## src/rtl/anode_scanner.sv

```systemverilog
// Seven-segment anode scanner: walks digits 0..3, each preceded by an all-off blanking gap,
// and drives the active-low anode pattern and the slot index that the segment decoder consumes.
module anode_scanner #(
    parameter int DIV_COUNT    = 100000,
    parameter int BLANK_CYCLES = 1000
) (
    input  logic       clk,
    input  logic       reset,
    input  logic       enable,
    input  logic [3:0] digit_mask,
    output logic [3:0] anode,
    output logic [1:0] digit_idx,
    output logic       frame_tick
);

    localparam int MAX_COUNT = (DIV_COUNT > BLANK_CYCLES) ? DIV_COUNT : BLANK_CYCLES;
    localparam int CNT_W     = $clog2(MAX_COUNT) + 1;

    localparam logic [CNT_W-1:0] DRIVE_LAST = CNT_W'(DIV_COUNT - 1);
    localparam logic [CNT_W-1:0] BLANK_LAST = CNT_W'(BLANK_CYCLES - 1);
    localparam logic [3:0]       ANODE_OFF  = 4'b1111;

    typedef enum logic [1:0] {
        IDLE  = 2'd0,
        BLANK = 2'd1,
        DRIVE = 2'd2
    } state_t;

    state_t           state_q, state_d;
    logic [CNT_W-1:0] cnt_q, cnt_d;
    logic [1:0]       digit_idx_q, digit_idx_d;
    logic [3:0]       anode_q, anode_d;
    logic             frame_tick_q, frame_tick_d;

    // A masked-off digit keeps its time slot but leaves every anode high.
    function automatic logic [3:0] drive_pattern(input logic [1:0] idx, input logic [3:0] mask);
        return ~(4'b0001 << idx) | ~{4{mask[idx]}};
    endfunction

    always_ff @(posedge clk or posedge reset) begin
        if (reset) begin
            state_q      <= IDLE;
            cnt_q        <= '0;
            digit_idx_q  <= 2'd0;
            anode_q      <= ANODE_OFF;
            frame_tick_q <= 1'b0;
        end else begin
            state_q      <= state_d;
            cnt_q        <= cnt_d;
            digit_idx_q  <= digit_idx_d;
            anode_q      <= anode_d;
            frame_tick_q <= frame_tick_d;
        end
    end

    // Outputs are computed for the state being entered, so they register with no extra latency.
    always_comb begin
        state_d      = state_q;
        cnt_d        = cnt_q;
        digit_idx_d  = digit_idx_q;
        anode_d      = ANODE_OFF;
        frame_tick_d = 1'b0;

        if (!enable) begin
            state_d     = IDLE;
            cnt_d       = '0;
            digit_idx_d = 2'd0;
        end else begin
            unique case (state_q)
                IDLE: begin
                    state_d     = BLANK;
                    cnt_d       = '0;
                    digit_idx_d = 2'd0;
                end
                BLANK: begin
                    if (cnt_q == BLANK_LAST) begin
                        state_d = DRIVE;
                        cnt_d   = '0;
                        anode_d = drive_pattern(digit_idx_q, digit_mask);
                    end else begin
                        cnt_d = cnt_q + CNT_W'(1);
                    end
                end
                DRIVE: begin
                    if (cnt_q == DRIVE_LAST) begin
                        state_d      = BLANK;
                        cnt_d        = '0;
                        digit_idx_d  = digit_idx_q + 2'd1;
                        frame_tick_d = (digit_idx_q == 2'd3);
                    end else begin
                        cnt_d   = cnt_q + CNT_W'(1);
                        anode_d = drive_pattern(digit_idx_q, digit_mask);
                    end
                end
                default: begin
                    state_d     = IDLE;
                    cnt_d       = '0;
                    digit_idx_d = 2'd0;
                end
            endcase
        end
    end

    assign anode      = anode_q;
    assign digit_idx  = digit_idx_q;
    assign frame_tick = frame_tick_q;

endmodule

```

## config.mk

```make
export PLATFORM = asap7
export DESIGN_NAME = anode_scanner
export DESIGN_NICKNAME = d
export VERILOG_FILES = /design/src/rtl/anode_scanner.sv
export SDC_FILE = /design/constraint.sdc
export NUM_CORES = 1
export LEC_CHECK = 0
export ABC_CLOCK_PERIOD_IN_PS = 410
export BUFFER_PORTS_ARGS = -buffer_cell BUFx2_ASAP7_75t_R
export CORE_ASPECT_RATIO = 1.25
export CORE_MARGIN = 1
export CORE_UTILIZATION = 55
export CORNER = TC
export CTS_BUF_LIST = BUFx16f_ASAP7_75t_R
export DETAILED_ROUTE_END_ITERATION = 8
export PLACE_DENSITY = 0.76
export SYNTH_ARGS = -nofsm -noshare
export SYNTH_HDL_FRONTEND = slang
export SYNTH_SLANG_ARGS = --single-unit
```

## constraint.sdc

```tcl
# times in ps, capacitances in fF
create_clock -name clk -period 410 [get_ports clk]
set_input_delay 41 -clock clk [delete_from_list [all_inputs] [get_ports clk]]
set_output_delay 41 -clock clk [all_outputs]
set_load 0.5 [all_outputs]
```

[Word-level counts from Yosys, hierarchy flattened]
Index checks and enable logic that the tools add are counted.
Storage, ports and cells
  register bits: 27
  output and inout bits: 7
  word-level logic and storage cells: 43
Cells by class
  add/sub/neg operators: 2
  magnitude comparators: 1
  equality and inequality tests: 8
  shift operators: 1
  multiplexer cells: 20
  bitwise gates (word level): 3
  reductions and logical operators: 3
Operators by type and width (count)
  $mux 18: 3
  $pmux 18 s2: 1
  $add 18x1->18 const B: 1
  $eq 18x10->1 const B: 1
  $eq 18x17->1 const B: 1
  $mux 4: 3
  $mux 2: 5
  $not 4->4: 2
  $pmux 4 s2: 1
  $ne 3x3->1 const B: 2
  $pmux 2 s3: 1
  $eq 2x2->1 const B: 2
  $mux 1: 4
  $or 4x4->4: 1
  $pmux 2 s2: 1
  $reduce_and 2->1: 2
  $shl 1x2->4 const A: 1
  $lt 2x3->1 const B: 1
  $add 2x1->2 const B: 1
  $bmux 1 s2: 1
  $eq 2x1->1 const B: 1
  $logic_not 2->1: 1
  $ne 2x2->1 const B: 1

[Depth between registers and ports, before layout]
  depth in word-level cells: 7
  gate-level depth with buffers: 6

[Worst setup path after synthesis]
OpenSTA, ideal clock, no wires.
  kind: register to register
  start point: register cnt_q[4]
  end point: register cnt_q[13]
  setup time: 8.5 ps
  data arrival time: 301.7 ps
  setup slack: 99.8 ps
  stages on the path, launching flop included: 6
  buffers on the path: 1
  clock period less this slack: 310.2 ps
  cell sequence: DFFASRHQNx1 OR5x1 OR5x1 OA21x2 BUFx6f OA211x2
On the way
  word-level cells in the longest chain between the ends: 4
  elaborated cells between the ends (all ways): 7
  classes of those cells: 1 x add/sub; 2 x eq/ne; 4 x mux
Ends and longest elaborated chain
  start, declared: RTL line 30  | logic [CNT_W-1:0] cnt_q, cnt_d;
  start signal, assigned: RTL line 49  | cnt_q <= cnt_d;
  $add 18x1->18 (tied with other cells): RTL line 81, 91
  $mux 18, on equally long branches: RTL line 85, 76
  $pmux 18 s2 (*): RTL line 69  | unique case (state_q)
  $mux 18 (*): RTL line 64  | if (!enable) begin
  via cnt_d[13]: RTL line 30
Mark *: on every way through the listed nets, which the timed path passes. The rest lies on a longest branch.
A chain may end at the register's enable or synchronous reset.

[Final worst setup path]
  start point: register cnt_q[4]
  end point: register cnt_q[15]
Same word-level chain as after synthesis.

==> results.toml <==
[finish]
final_nets = 205
fin_cells = 249
utilization = 0.680
insertedDiodeCount = 0
drive_gt1_frac = 0.289
area_growth_pct = 18.0
fin_area_sq_um = 27.6

[yosys]
async_reset_ff_frac = 1.00
synth_seq_area_share = 0.438
synth.most_common_cell = "DFFASRHQNx1"
synth_top_area_share = 0.438
synth_area_leaders = "DFFASRHQNx1, OA211x2, INVx1"
synth_flop_cell = "DFFASRHQNx1"
synth_seq_cells = 27
yosys_warnings = 1
synthCells = 159
yosys-top-cells-count = "DFFASRHQNx1, INVx1, OA211x2"
syn_area_sq_um = 23.4
synth_largest_area_cell = "DFFASRHQNx1"
avgSynthCellArea_sq_um = 0.147
synth_cell_types = 26

[power]
powerDensity_mw_per_mm2 = 4960
ir_worst_vdd_v = 0.00378
leakage_nw = 19.6

[setup_path]
path_depth = 4
timing.rr.end = "cnt_q[15]"
reg2reg_depth = 4
crit_path_cell_trace = "OR5x1, OR5x1, OA21x2, OA211x2"
crit_slowest_cell = "DFFASRHQNx1"
critPathLaunchType = "flip-flop"
worst_path_largest_cell_delay_ps = 80
r2r_slack_ps = 86
arrival_ps = 355
regToRegStartpoint = "cnt_q[4]"
end_kind = "flip-flop"
path_buf_inv = 0
crit_top_cell = "OR5x1"
critical-path-top-delay-family = "simple AND/OR/NAND/NOR gates"
critPathKind = "reg -> reg"
cp_max_fo = 18
worstPathRequired_ps = 441

[floorplan]
coreArea_sq_um = 40.6
die_w_um = 7.83
die-area_sq_um = 72.8
initial_core_util = 0.577
rows = 26
die_h_um = 9.29
io_pins = 14

[detailed_routing]
routed_via_density = 6.53
drtIter0Drc = 62
ant_nets = 0
wl_m3_um = 253
wl_m2_um = 139
wl_m4_um = 31
firstDrtPassIters = 4
wirelength_um = 433
wl_per_cell_um = 1.74
dr.max_layer_used = "M5"
vias = 1625
post-route-drc-count = 0

[timing]
setup_viol = 0
fin_hold_ws_ps = 26.6
min_period_ps = 324
max_slew_margin = 0.661
hold_viol = 0
fin_skew_ps = 1.99
drv_slew = 0
worstMarginPinSlew_ps = 108
min_period_over_period = 0.791
clock.fmax_mhz = 3080
setup_tns_ps = 0
rsz0062_at_grt = "no"

[clock_network]
cts.sinks = 27
h-tree-depth = 1
postCtsSetupBuffers = 0
cts_buffers = 3
cts_tree = "done"
clockBufferDepth = 2
post_cts_resized = 0
clock_latency_ps = 37
cts_root_buffer = "BUFx16f"
hold_buffers = 0
clk_pin_slew_ps = 12

[placed_design]
dp.cells = 245
port_buffers = 13
finalWeightedCongestion = 0.488
placed_cell_area_sq_um = 26.6
dp_hpwl_um = 336

[outcome]
status = "completed"

[grt]
first_global_vias = 1550
grt_overflow_total = 0
grt_start_max_net_pins = 19
grt_pass1_wl_um = 718
grtUsageTotal = 0.0775

[job]
maxCapViolations = 0

[worst_hold_path]
hold_path.class = "in -> async"
==> routing by layer <==
| layer | GRT usage | vias up |
|---|---|---|
| M1 | - | 618 |
| M2 | 0.156 | 920 |
| M6 | 0 | 0 |
| M7 | 0 | - |
| M4 | 0.0140 | 12 |
| M3 | 0.179 | 75 |
| M5 | 0.0219 | 0 |
==> worst max path at each step <==
stage	slack, ps	startpoint	endpoint
6_report	86	cnt_q[4]	cnt_q[15]
5_1_grt	80	cnt_q[4]	cnt_q[15]
4_1_cts	90	cnt_q[4]	cnt_q[10]
3_5_place_dp	91	cnt_q[4]	cnt_q[11]
3_3_place_gp	98	cnt_q[4]	cnt_q[13]
2_1_floorplan	100	cnt_q[4]	cnt_q[13]
==> layout make-up <==
class	count	area (sq um)
tap	52	1.52
clock buffer	3	0.962
sequential	27	10.2
fill	225	13.0
multi-input combinational	105	11.7
timing repair buffer	14	1.04
clock inverter	1	0.0583
inverter	20	0.875
tie	27	1.18
==> cell families after synthesis <==
| group | after synthesis | share of synthesized area |
|---|---|---|
| other | 1 | 0.00187 |
| AO/OA/AOI/OAI | 43 | 0.232 |
| flip-flops | 27 | 0.438 |
| AND/OR/NAND/NOR | 56 | 0.228 |
| XOR/XNOR | 6 | 0.0411 |
| buffers and inverters | 26 | 0.0592 |
==> metrics by stage <==
stage	setup slack (ps)	total power, mW
finish	85.6	0.137
global route	79.9	0.139
CTS	89.9	0.138
detailed placement	91.5	0.0584
global placement	97.5	0.0582
floorplan	99.8	0.0562
==> power by group <==
group	total, mW	internal, mW	switching [mW]
sequential	0.0483	0.0475	0.000837
clock	0.0792	0.0514	0.0277
combinational	0.00926	0.00309	0.00616
==> cells in the final DEF (no fill, tap or decap), types with 7 or more instances in the layout <==
cell type,count
DFFASRHQNx1,27
TIEHIx1,27
INVx1,20
BUFx2,13
OA211x2,12
NAND2x1,10
OR4x1,8
OR3x1,8
OAI21x1,7
OA21x2,7
==> flip-flops by register name, summed over array words and instances (netlist names) <==
register    cells
frame_tick      1
digit_idx       2
anode           4
cnt_q          18
state_q         2
Note: power is estimated with default switching activity, not from simulation.
